### src/rtl/pwm_bank.sv
// N-channel PWM LED driver: one shared period counter, double-buffered duty
// registers behind a valid/ready write port, and a per-channel breathe ramp.
module pwm_bank #(
    parameter int NCH      = 4,
    parameter int W        = 8,
    parameter int RAMP_DIV = 16,
    parameter int CHW      = 2
) (
    input  logic           clk,
    input  logic           rst,
    input  logic           wr_en,
    input  logic [CHW-1:0] wr_ch,
    input  logic [W-1:0]   wr_duty,
    input  logic           wr_mode,
    output logic           wr_rdy,
    output logic           period_tick,
    output logic [NCH-1:0] pwm_out
);

    localparam int DIVW = (RAMP_DIV > 1) ? $clog2(RAMP_DIV) : 1;
    localparam logic [W-1:0]    CNT_LAST = {{(W-1){1'b1}}, 1'b0};
    localparam logic [DIVW-1:0] DIV_LAST = DIVW'(RAMP_DIV - 1);

    localparam logic [1:0] S_IDLE = 2'd0;
    localparam logic [1:0] S_UP   = 2'd1;
    localparam logic [1:0] S_DOWN = 2'd2;

    logic [W-1:0]    r_cnt;
    logic            r_tick;
    logic            r_rdy;
    logic [DIVW-1:0] r_div;
    logic [NCH-1:0]  r_pwm;
    logic [W-1:0]    r_sduty [NCH];
    logic [NCH-1:0]  r_smode;
    logic [W-1:0]    r_act   [NCH];
    logic [1:0]      r_st    [NCH];

    logic w_cnt_last;
    logic w_step;
    logic w_wr_acc;

    assign w_cnt_last = (r_cnt == CNT_LAST);
    assign w_step     = (r_div == DIV_LAST);
    assign w_wr_acc   = wr_en & r_rdy;

    // Direction flips on the step that reaches an endpoint, so one full
    // breathe cycle is 2*peak steps; a peak dropped below the level clamps.
    function automatic logic [W+1:0] ramp_step(input logic [1:0]   st,
                                               input logic [W-1:0] act,
                                               input logic [W-1:0] peak);
        logic [1:0]   s;
        logic [W-1:0] a;
        s = st;
        a = act;
        if (st == S_UP) begin
            if (act >= peak) begin
                a = peak;
                s = S_DOWN;
            end else begin
                a = act + W'(1);
                if (a >= peak) s = S_DOWN;
            end
        end else if (st == S_DOWN) begin
            if (act == '0) begin
                s = S_UP;
            end else begin
                a = act - W'(1);
                if (a == '0) s = S_UP;
            end
        end
        return {s, a};
    endfunction

    always_ff @(posedge clk) begin
        if (rst) begin
            r_cnt   <= '0;
            r_tick  <= 1'b0;
            r_rdy   <= 1'b0;
            r_div   <= '0;
            r_pwm   <= '0;
            r_smode <= '0;
            for (int i = 0; i < NCH; i++) begin
                r_sduty[i] <= '0;
                r_act[i]   <= '0;
                r_st[i]    <= S_IDLE;
            end
        end else begin
            r_cnt  <= w_cnt_last ? '0 : r_cnt + W'(1);
            r_tick <= w_cnt_last;
            r_rdy  <= ~w_cnt_last;
            if (r_tick) r_div <= w_step ? '0 : r_div + DIVW'(1);
            for (int i = 0; i < NCH; i++) begin
                r_pwm[i] <= (r_cnt < r_act[i]);
                // Out-of-range channel indices match no slot and are dropped.
                if (w_wr_acc && (wr_ch == CHW'(i))) begin
                    r_sduty[i] <= wr_duty;
                    r_smode[i] <= wr_mode;
                end
                if (r_tick) begin
                    if (!r_smode[i]) begin
                        r_act[i] <= r_sduty[i];
                        r_st[i]  <= S_IDLE;
                    end else if (r_st[i] == S_IDLE) begin
                        r_act[i] <= '0;
                        r_st[i]  <= S_UP;
                    end else if (w_step) begin
                        {r_st[i], r_act[i]} <= ramp_step(r_st[i], r_act[i], r_sduty[i]);
                    end
                end
            end
        end
    end

    assign wr_rdy      = r_rdy;
    assign period_tick = r_tick;
    assign pwm_out     = r_pwm;

endmodule
### config.mk
export PLATFORM = ihp-sg13g2
export DESIGN_NAME = pwm_bank
export DESIGN_NICKNAME = d
export VERILOG_FILES = /design/src/rtl/pwm_bank.sv
export SDC_FILE = /design/constraint.sdc
export NUM_CORES = 1
export LEC_CHECK = 0
export ABC_AREA = 1
export BUFFER_PORTS_ARGS = -buffer_cell sg13g2_buf_2
export CAP_MARGIN = 20
export CELL_PAD_IN_SITES_DETAIL_PLACEMENT = 0
export CELL_PAD_IN_SITES_GLOBAL_PLACEMENT = 2
export CORE_MARGIN = 20
export CORE_UTILIZATION = 43
export CTS_CLUSTER_DIAMETER = 200
export DETAILED_ROUTE_END_ITERATION = 7
export PLACE_DENSITY = 0.88
export SLEW_MARGIN = 20
export SYNTH_ARGS = -nofsm -noshare
export SYNTH_HDL_FRONTEND = slang
export SYNTH_SLANG_ARGS = --single-unit
### constraint.sdc
create_clock -name clk -period 3.54 [get_ports clk]
set_clock_uncertainty 0.05 [all_clocks]
set_input_delay 0.708 -clock clk [delete_from_list [all_inputs] [get_ports clk]]
set_output_delay 0.708 -clock clk [all_outputs]
set_load 0.01 [all_outputs]
==> results of run 1 <==
synth_stat cells (all sizes together):
library cell  number  share of area
nand3             56          0.038
buf               64          0.060
and2               3         0.0022
and3               1        0.00096
a21oi             97          0.067
nand2b             8         0.0055
a22oi             44          0.036
nor2b              9         0.0070
nand4             12         0.0099
o21ai            115          0.079
xnor2             17          0.019
a221oi            20          0.022
inv              136          0.064
tiehi              1        0.00055
a21o               1        0.00096
nand2            266           0.15
nor3              22          0.018
nor4               4         0.0033
nor2             105          0.063
dfrbpq            94           0.35
nand3b             1        0.00096
sequential cells by signal (all words and copies together) (netlist names):
| name | cells |
|---|---|
| period_tick | 1 |
| pwm_out | 4 |
| r_act | 32 |
| r_cnt | 8 |
| r_div | 4 |
| r_sduty | 32 |
| r_smode | 4 |
| r_st | 8 |
| wr_rdy | 1 |
stage by stage:
stage          instances  power [mW]  area (µm²)  utilization
6_report            1178        2.59       14300        0.481
4_1_cts             1178        2.61       14300        0.481
5_1_grt             1178        2.67       14300        0.481
3_3_place_gp        1159        1.58       13500        0.455
2_1_floorplan       1169        1.55       13900            -
3_5_place_dp        1159        1.58       13500        0.455
cell type report:
type                            count  area, µm²  share of cell area
Clock buffer                       17        749              0.0525
Tie cell                           94        682              0.0478
Sequential cell                    94       4600               0.322
Clock inverter                      2       10.9            0.000762
Multi-Input combinational cell    781       6970               0.488
Timing Repair Buffer               54        426              0.0299
Inverter                          136        842              0.0589
worst paths after layout:
path,from,end,cells after the start
setup / recovery,r_div[0],r_act[5],10
hold / removal,r_div[3],r_div[3],1
setup reg to reg,r_div[0],r_act[5],10
hold reg to reg,r_div[3],r_div[3],1
routing by layer:
layer | global-route usage | vias up | part of all wire
Metal2 | 0.209 | 3257 | 0.51
Metal1 | - | 3733 | -
Metal5 | 0 | - | 0.0014
Metal3 | 0.151 | 113 | 0.47
Metal4 | 0 | 4 | 0.019
cells in the final DEF, fill, tap and decap left out, drive strengths merged:
cell type	netlist	routed
and3	1	1
nand2	266	266
nand3b	1	1
nor3	22	22
nand4	12	12
nor2	105	105
dfrbpq	94	94
and2	3	3
nand2b	8	8
o21ai	115	115
nor4	4	4
xnor2	17	17
a21oi	97	97
a221oi	20	20
tiehi	1	94
a22oi	44	44
inv	136	138
buf	64	71
nand3	56	56
nor2b	9	9
a21o	1	1
kinds of logic after synthesis:
family	count (synthesis)	share of synthesized area
flops	94	0.348
other cells	1	0.000549
simple gates	487	0.303
xor+xnor	17	0.0187
buf+inv	200	0.124
compound gates	277	0.205
power groups by stage:
| stage | sequential, mW | combinational, mW | clock [mW] |
|---|---|---|---|
| finish | 1.46 | 0.109 | 1.02 |
| global route | 1.46 | 0.124 | 1.08 |
| CTS | 1.46 | 0.107 | 1.04 |
| detailed placement | 1.48 | 0.107 | 0 |
| global placement | 1.48 | 0.107 | 0 |
| floorplan | 1.47 | 0.0795 | 0 |
worst max-delay path: stages (launching register included):
cell and delay, ns:
dfrbpq_1 0.19, nand2_1 0.09, nor3_1 0.37, inv_1 0.19, a221oi_1 0.17, inv_1 0.09, a21oi_1 0.10, buf_1 0.26
inv_8 0.07, a221oi_1 0.09, a21oi_1 0.08
==> results.md, run 1 <==
- Post-Syn Area per Cell: 12.3 µm²
- # setup viols final: 0
- Clk slew on worst S/H paths: 0.03 ns
- Setup TNS: 0 ns
- I/O Buffers: 19
- Critical Path RT: 3.67 ns
- Hold Slack: 0.240 ns
- ANT nets after route: 0
- # DRC: 0
- Worst-Skew Late Latency: 0.30 ns
- Clock power share: 0.395
- Leakage power: between 1000 and 1500 nW
- Max VDD drop: 0.00644 V
- Clk sink count: 94
- Cell variety after synth: 34
- Flop pwr share: 0.564
- WS Path Type: reg2reg
- Pre-Repair DR Iteration Count: 4
- Internal Power: 2.16 mW
- GRT overflow: 0
- 1st-iter DRT viols: 341
- Final net count: 1192
- Pwr/cell area: 182 nW/µm²
- Net switching power: between 0.4 and 0.5 mW
- Final period util: 0.529
- Vias/cell: between 6 and 7
- Register area share after synthesis: 0.348
- Worst reg2reg setup slack: 1.67 ns
- # hold bufs at CTS: 0
- Syn Inst Count: 1076
- Final wirelength: 29.6 mm
- Die Ht: 215 µm
- Metal2 WL: 15.2 mm
- WL Metal4: 568 µm
- Slew Limit Fails: 0
- Gr usage total: 0.0884
- Slew at the pin with the worst max-slew slack: 0.451 ns
- Vias in the first global route: 7190
- Die area: 46400 µm²
- Tapcells: 0
- Ys Warns: 1
- F_max: approximately 530 MHz
- Share of layout cells above drive strength 1: 0.101
- Fillcell total: 1881
- Post-Syn Area: 13200 µm²
- Critical path startpoint category: register
- Setup Buffers After CTS: 0
- Clock Tree Buf Depth: 2
- Vias: about 7100
- Final worst setup slack: 1.67 ns
- Final Hold Fails: 0
- WL per Instance: about 25 µm
- # IOs: 20
- Initial core utilization: 0.445
- H-Tree Depth: 4
- CP Max Fanout: 8
- Min Clock Period, post-route: 1.87 ns
- Hpwl dp: 23.4 mm
- Metal3 WL: 13.8 mm
- Pin count of the biggest net entering global routing: 17
- Seq cells post-synth: 94
- CTS buffer count: 17
- # diodes: 0
- Core Region: 29700 µm²
- RSZ-0062 raised after global routing: false
- Die width: between 200 and 250 µm
- Status: finished with violations
- Hold WC Path Type: reg2reg
- Root Driver: buf_8
- Initial antenna violation count: 0
- CTS tree: built
- Area Growth Syn to Fin: 8.06%
- First-pass GRT wire length: 47.0 mm
- Worst setup EP type: register
- Slew margin rel.: 0.820
- Total of max-cap violations: 0
- Worst slack, placed: about 1.6 ns
- Combinational share of power: 0.042
- Max-fanout violation count: 1
- GP Congestion: 0.458
- Post_cts resized: 0
- CP Data Arrival Time: 2.00 ns
- Sw frac: 0.169
- Violated checks: fanout limit
- Row count: 45
Power figures use the tool's default switching activity.
==> run 2: changes to the inputs <==
--- a/config.mk
+++ b/config.mk
@@ -11,10 +11,10 @@
 export CELL_PAD_IN_SITES_DETAIL_PLACEMENT = 0
 export CELL_PAD_IN_SITES_GLOBAL_PLACEMENT = 2
 export CORE_MARGIN = 20
-export CORE_UTILIZATION = 43
+export CORE_UTILIZATION = 40
 export CTS_CLUSTER_DIAMETER = 200
 export DETAILED_ROUTE_END_ITERATION = 7
-export PLACE_DENSITY = 0.88
+export PLACE_DENSITY = 0.82
 export SLEW_MARGIN = 20
 export SYNTH_ARGS = -nofsm -noshare
 export SYNTH_HDL_FRONTEND = slang
==> constraint.sdc (replaced) <==
create_clock -name clk -period 1.75 [get_ports clk]
set_clock_uncertainty 0.05 [all_clocks]
set_input_delay 0.35 -clock clk [delete_from_list [all_inputs] [get_ports clk]]
set_output_delay 0.35 -clock clk [all_outputs]
set_load 0.01 [all_outputs]
==> run 2 against run 1 <==
Effect of this change:
- the flow still finishes with violations (fanout limit)
- combinational power rose by 110%
- final area rose by 1.6%
- cell count rose by 2.4%
- fmax rose by 20%
- sequential power rose by 100%
- via count rose by 1.0%
- register-to-register slack got worse by 1.5 ns
- global-route usage fell by 0.23 points
- largest power group unchanged
- highest routed layer unchanged
==> results.md, run 2 (synthesis results as in run 1) <==
- Status: finished with violations
- Violated checks: fanout limit
- Leakage power: 1140 nW
- Setup TNS: 0 ns
- Worst setup EP type: register
- Share of layout cells above drive strength 1: 0.105
- Worst-path cell with the longest stage delay: dfrbpq_1
- Worst Reg-to-Reg Cells: 15
- Critical path depth in cells: 15
- CP Max Fanout: 7
- 1st-iter DRT viols: 331
- Final period util: 0.893
- Total Power: ~5.3 mW
- Vias: ~7200
- Worst slack, placed: about 0.11 ns
- Tapcells: 0
- CTS buffer count: 17
- Core Region: 32200 µm²
- GR Util Metal3: 0.142
- Die Ht: between 200 and 250 µm
- Final Util: 0.450
- Hpwl dp: 24.1 mm
- RSZ-0062 raised after global routing: false
- Die width: 222 µm
- Crit path largest cell delay: 0.27 ns
- Gr usage total: 0.0861
- Final worst setup slack: 0.186 ns
- Hold WC Path Type: in2reg
- Final wirelength: 30.7 mm
- Top flop regs: r_act: 32 flops, r_sduty: 32 flops
- Initial core utilization: 0.410
- WP buf/inv: 1
- CP Data Arrival Time: 1.69 ns
- # IOs: 20
- Max VDD drop: 0.0240 V
- Pwr/cell area: 363 nW/µm²
- Final net count: 1220
- Clock Tree Buf Depth: 2
- Metal2 Use GR: 0.207
- CP Cell Sequence: buf_1 > nand2_2 > nor3_2 > nand3_1 > nand2_2 > nor2b_1 > nor2b_1 > nand2_1 > nand2_1 > nand2_1 > nand2_1 > nand2_2 > nand3_1 > nand2_1 > nor2_1
- F_max: 640 MHz
- Final Hold Fails: 0
- Total of max-cap violations: 0
- Min Clock Period, post-route: 1.56 ns
- Metal3 WL: around 14 mm
- Slew margin rel.: 0.899
- Critical Path RT: 1.87 ns
- Root Driver: buf_8
- ANT nets after route: 0
- Clk sink count: 94
- # hold bufs at CTS: 0
- Pre-Repair DR Iteration Count: 4
- Area Growth Syn to Fin: 9.76%
- # setup viols final: 0
- GP Congestion: 0.457
- First-pass GRT wire length: 48.1 mm
- I/O Buffers: 19
- # DRC: 0
- Critical path's top delay family: simple AND/OR/NAND/NOR gates
- Clk slew on worst S/H paths: about 0.030 ns
- Critical path startpoint category: register
- CTS tree: built
- Row count: 47
- Pin count of the biggest net entering global routing: 17
- WS Path Type: reg2reg
- Vias in the first global route: 7283
- # diodes: 0
- WL per Instance: around 25 µm
- Most common cell after layout, fill and taps aside: nand2_1
- Metal4 usage in global routing: 0.00153
- Worst-Skew Late Latency: approximately 0.31 ns
- Die area: between 40000 and 50000 µm²
- WL Metal4: 1.03 mm
- H-Tree Depth: 4
- GRT overflow: 0
- Most used cell, CP: nand2_1
- Worst reg2reg setup slack: roughly 0.19 ns
- Max-fanout violation count: 1
- Most frequent cells in the layout: nand2_1, o21ai_1, inv_1
- Slew at the pin with the worst max-slew slack: 0.252 ns
- Min-Delay Path Depth: 3
- Slew Limit Fails: 0
- Vias/cell: 5.95
- Initial antenna violation count: 0
- Metal2 WL: 15.7 mm
- Global route hottest layer: Metal2
==> run 2: final timing paths <==
path,start,to
setup / recovery,r_act[17],r_st[4]
hold / removal,wr_duty[3],r_sduty[2][3]
hold reg to reg,r_div[3],r_div[3]
setup reg to reg,r_act[17],r_st[4]
==> run 2: where the power goes <==
group / internal [mW] / total [mW] / switching, mW
clock: 1.37 / 2.07 / 0.698
combinational: 0.0578 / 0.231 / 0.173
sequential: 2.94 / 2.96 / 0.0207
total: 4.37 / 5.26 / 0.891
==> run 2: per-layer routing <==
metal / share of wire / vias up
Metal1: - / 3799
Metal2: 0.51 / 3226
Metal3: 0.45 / 154
Metal4: 0.034 / 2
Metal5: 0.00062 / -
==> run 2: area by class of cell <==
type / instances / area (µm²)
clock inverter: 2 / 10.9
multi-input combinational: 781 / 6970
fill: 2083 / 17700
inverter: 136 / 842
clock buffer: 17 / 749
timing repair buffer: 82 / 646
tie: 94 / 682
sequential: 94 / 4610
==> run 2: worst min-delay path, stage by stage <==
cell and delay, ns:
buf_2 0.09, nand2_1 0.05, o21ai_1 0.04
==> run 2: repair_timing <==
item | in CTS | in global routing
gates resized for setup | 0 | 3
endpoints found under the hold margin | 0 | 0
setup buffers | 0 | 1
endpoints found under the setup margin | 0 | 17
==> run 2: per-stage QoR <==
stage / instance area (µm²) / hold slack [ns] / std cells
2_1_floorplan: 13900 / 0.212 / 1169
3_3_place_gp: 13700 / 0.229 / 1186
3_5_place_dp: 13700 / 0.233 / 1186
4_1_cts: 14500 / 0.188 / 1205
5_1_grt: 14500 / 0.143 / 1206
6_report: 14500 / 0.210 / 1206
==> run 3: changes to the inputs <==
--- a/config.mk
+++ b/config.mk
@@ -14,7 +14,7 @@
 export CORE_UTILIZATION = 40
 export CTS_CLUSTER_DIAMETER = 200
 export DETAILED_ROUTE_END_ITERATION = 7
-export PLACE_DENSITY = 0.82
+export PLACE_DENSITY_LB_ADDON = 0.05
 export SLEW_MARGIN = 20
 export SYNTH_ARGS = -nofsm -noshare
 export SYNTH_HDL_FRONTEND = slang
==> run 3 against run 2 <==
Effect of this change:
- the run still ends with fanout limit unresolved
- via count up 1.0%
- power is 0.40% higher
- clock-buffer cell count stayed put
- worst setup slack got worse by 0.071 ns
- sequential cell count did not move
- combinational power rose by 2%
- final area is 0.36% higher
- largest cell class unchanged
==> results.md, run 3 (synthesis results as in run 1) <==
- Most common cell after layout, fill and taps aside: nand2_1
- Max VDD drop: ~0.025 V
- Metal3 WL: 14.3 mm
- F_max: 612 MHz
- ANT nets after route: 0
- CP Max Fanout: 8
- Clk slew on worst S/H paths: 0.03 ns
- Worst-path cell with the longest stage delay: dfrbpq_1
- Slew Limit Fails: 0
- Slew at the pin with the worst max-slew slack: approximately 0.26 ns
- CP Data Arrival Time: 1.77 ns
- # setup viols final: 0
- Initial core utilization: 0.410
- Top flop regs: r_act: 32 flops, r_sduty: 32 flops
- WL Metal4: 912 µm
- Clk sink count: 94
- H-Tree Depth: 4
- First-pass GRT wire length: 48.4 mm
- Worst-Skew Late Latency: 0.30 ns
- Pin count of the biggest net entering global routing: 17
- # diodes: 0
- Final period util: 0.934
- Flop pwr share: 0.560
- # IOs: 20
- Vias in the first global route: 7308
- Area Growth Syn to Fin: 10.2%
- Metal2 WL: roughly 16 mm
- Worst Reg-to-Reg Cells: 13
- CTS buffer count: 17
- 1st-iter DRT viols: between 300 and 400
- Die width: 222 µm
- Most frequent cells in the layout: nand2_1, o21ai_1, inv_1
- Hold WC Path Type: in2reg
- Crit path largest cell delay: 0.27 ns
- Final Hold Fails: 0
- Hpwl dp: between 20 and 25 mm
- CTS tree: built
- WS Path Type: reg2reg
- Clock Tree Buf Depth: 2
- Setup TNS: 0 ns
- Vias/cell: 5.98
- Max-fanout violation count: 1
- Leakage power: ~1100 nW
- Pwr/cell area: 363 nW/µm²
- Combinational share of power: 0.045
- Vias: 7254
- Critical path startpoint category: register
- Final net count: 1228
- Tapcells: 0
- Net switching power: roughly 0.91 mW
- Clock power share: 0.396
- Critical path depth in cells: 13
- RSZ-0062 raised after global routing: false
- Sw frac: 0.173
- Placed cell count: ~1200
- Die Ht: approximately 220 µm
- Total of max-cap violations: 0
- Status: finished with violations
- Share of layout cells above drive strength 1: 0.103
- Worst setup EP type: register
- WL per Instance: between 20 and 30 µm
- Root Driver: buf_8
- Core Region: 32200 µm²
- I/O Buffers: 19
- Gr usage total: 0.0867
- Critical Path RT: around 1.9 ns
- Hold Slack: 0.223 ns
- Row count: between 40 and 50
- Min Clock Period, post-route: 1.63 ns
- Initial antenna violation count: 0
- Final wirelength: 30.9 mm
- Critical path's top delay family: simple AND/OR/NAND/NOR gates
- GRT overflow: 0
- Internal Power: between 4 and 5 mW
- Violated checks: fanout limit
- GP Congestion: 0.461
- CP Cell Sequence: inv_4 > nand3_1 > nor2_2 > inv_2 > nor3_2 > nand2_2 > inv_2 > nand3_1 > nand2_1 > buf_2 > inv_8 > o21ai_1 > a21oi_1
- Pre-Repair DR Iteration Count: 5
- Min-Delay Path Depth: 3
- Slew margin rel.: 0.897
- Final std cells w/o fill: 1214
- Die area: 49200 µm²
- # DRC: 0
- WP buf/inv: 5
==> run 3: per-stage QoR <==
stage                     worst slack (ns)   util  total power [mW]  instance area [µm²]
after global placement               0.124  0.428              3.22                13800
after CTS                            0.112  0.451              5.31                14500
after floorplan                      0.419      -              3.13                13900
after detailed placement             0.129  0.428              3.22                13800
final                                0.115  0.452              5.28                14600
after global routing               0.00216  0.452              5.44                14600
==> run 3: layout make-up <==
class	count	area (µm²)
sequential	94	4610
fill	2114	17700
timing repair buffer	90	700
tie	94	682
inverter	136	842
clock inverter	2	10.9
clock buffer	17	749
multi-input combinational	781	6970
==> run 3: path summary, 6_finish.rpt <==
| kind | startpoint | endpoint | slack (ns) |
|---|---|---|---|
| max | r_act[8] | r_act[12] | 0.12 |
| min | wr_duty[3] | r_sduty[0][3] | 0.22 |
| max reg2reg | r_act[8] | r_act[12] | 0.12 |
| min reg2reg | r_div[3] | r_div[3] | 0.23 |
==> run 3: repair_timing <==
| item | 4_1_cts | 5_1_grt |
|---|---|---|
| hold buffers | 0 | 0 |
| setup endpoints to repair | 0 | 7 |
| setup buffers | 0 | 1 |
| gates resized for setup | 0 | 2 |
==> run 3: power by group through the flow <==
stage / clock network [mW] / registers (mW) / logic, mW
final: 2.09 / 2.95 / 0.236
after global routing: 2.21 / 2.96 / 0.267
after CTS: 2.12 / 2.95 / 0.233
after detailed placement: 0 / 2.98 / 0.233
after floorplan: 0 / 2.97 / 0.161
after global placement: 0 / 2.98 / 0.235
==> run 3: tightest hold or removal path, delay by kind of cell <==
| family | cells | cell delay [ns] |
|---|---|---|
| compound gates | 1 | 0.04 |
| simple gates | 1 | 0.05 |
| buf+inv | 1 | 0.10 |
==> run 3: metal layers <==
layer	up-vias	global-route usage	share of wire
Metal2	3279	0.210	0.51
Metal5	-	0	0.000097
Metal3	156	0.143	0.46
Metal4	2	0.00117	0.029
Metal1	3817	-	-
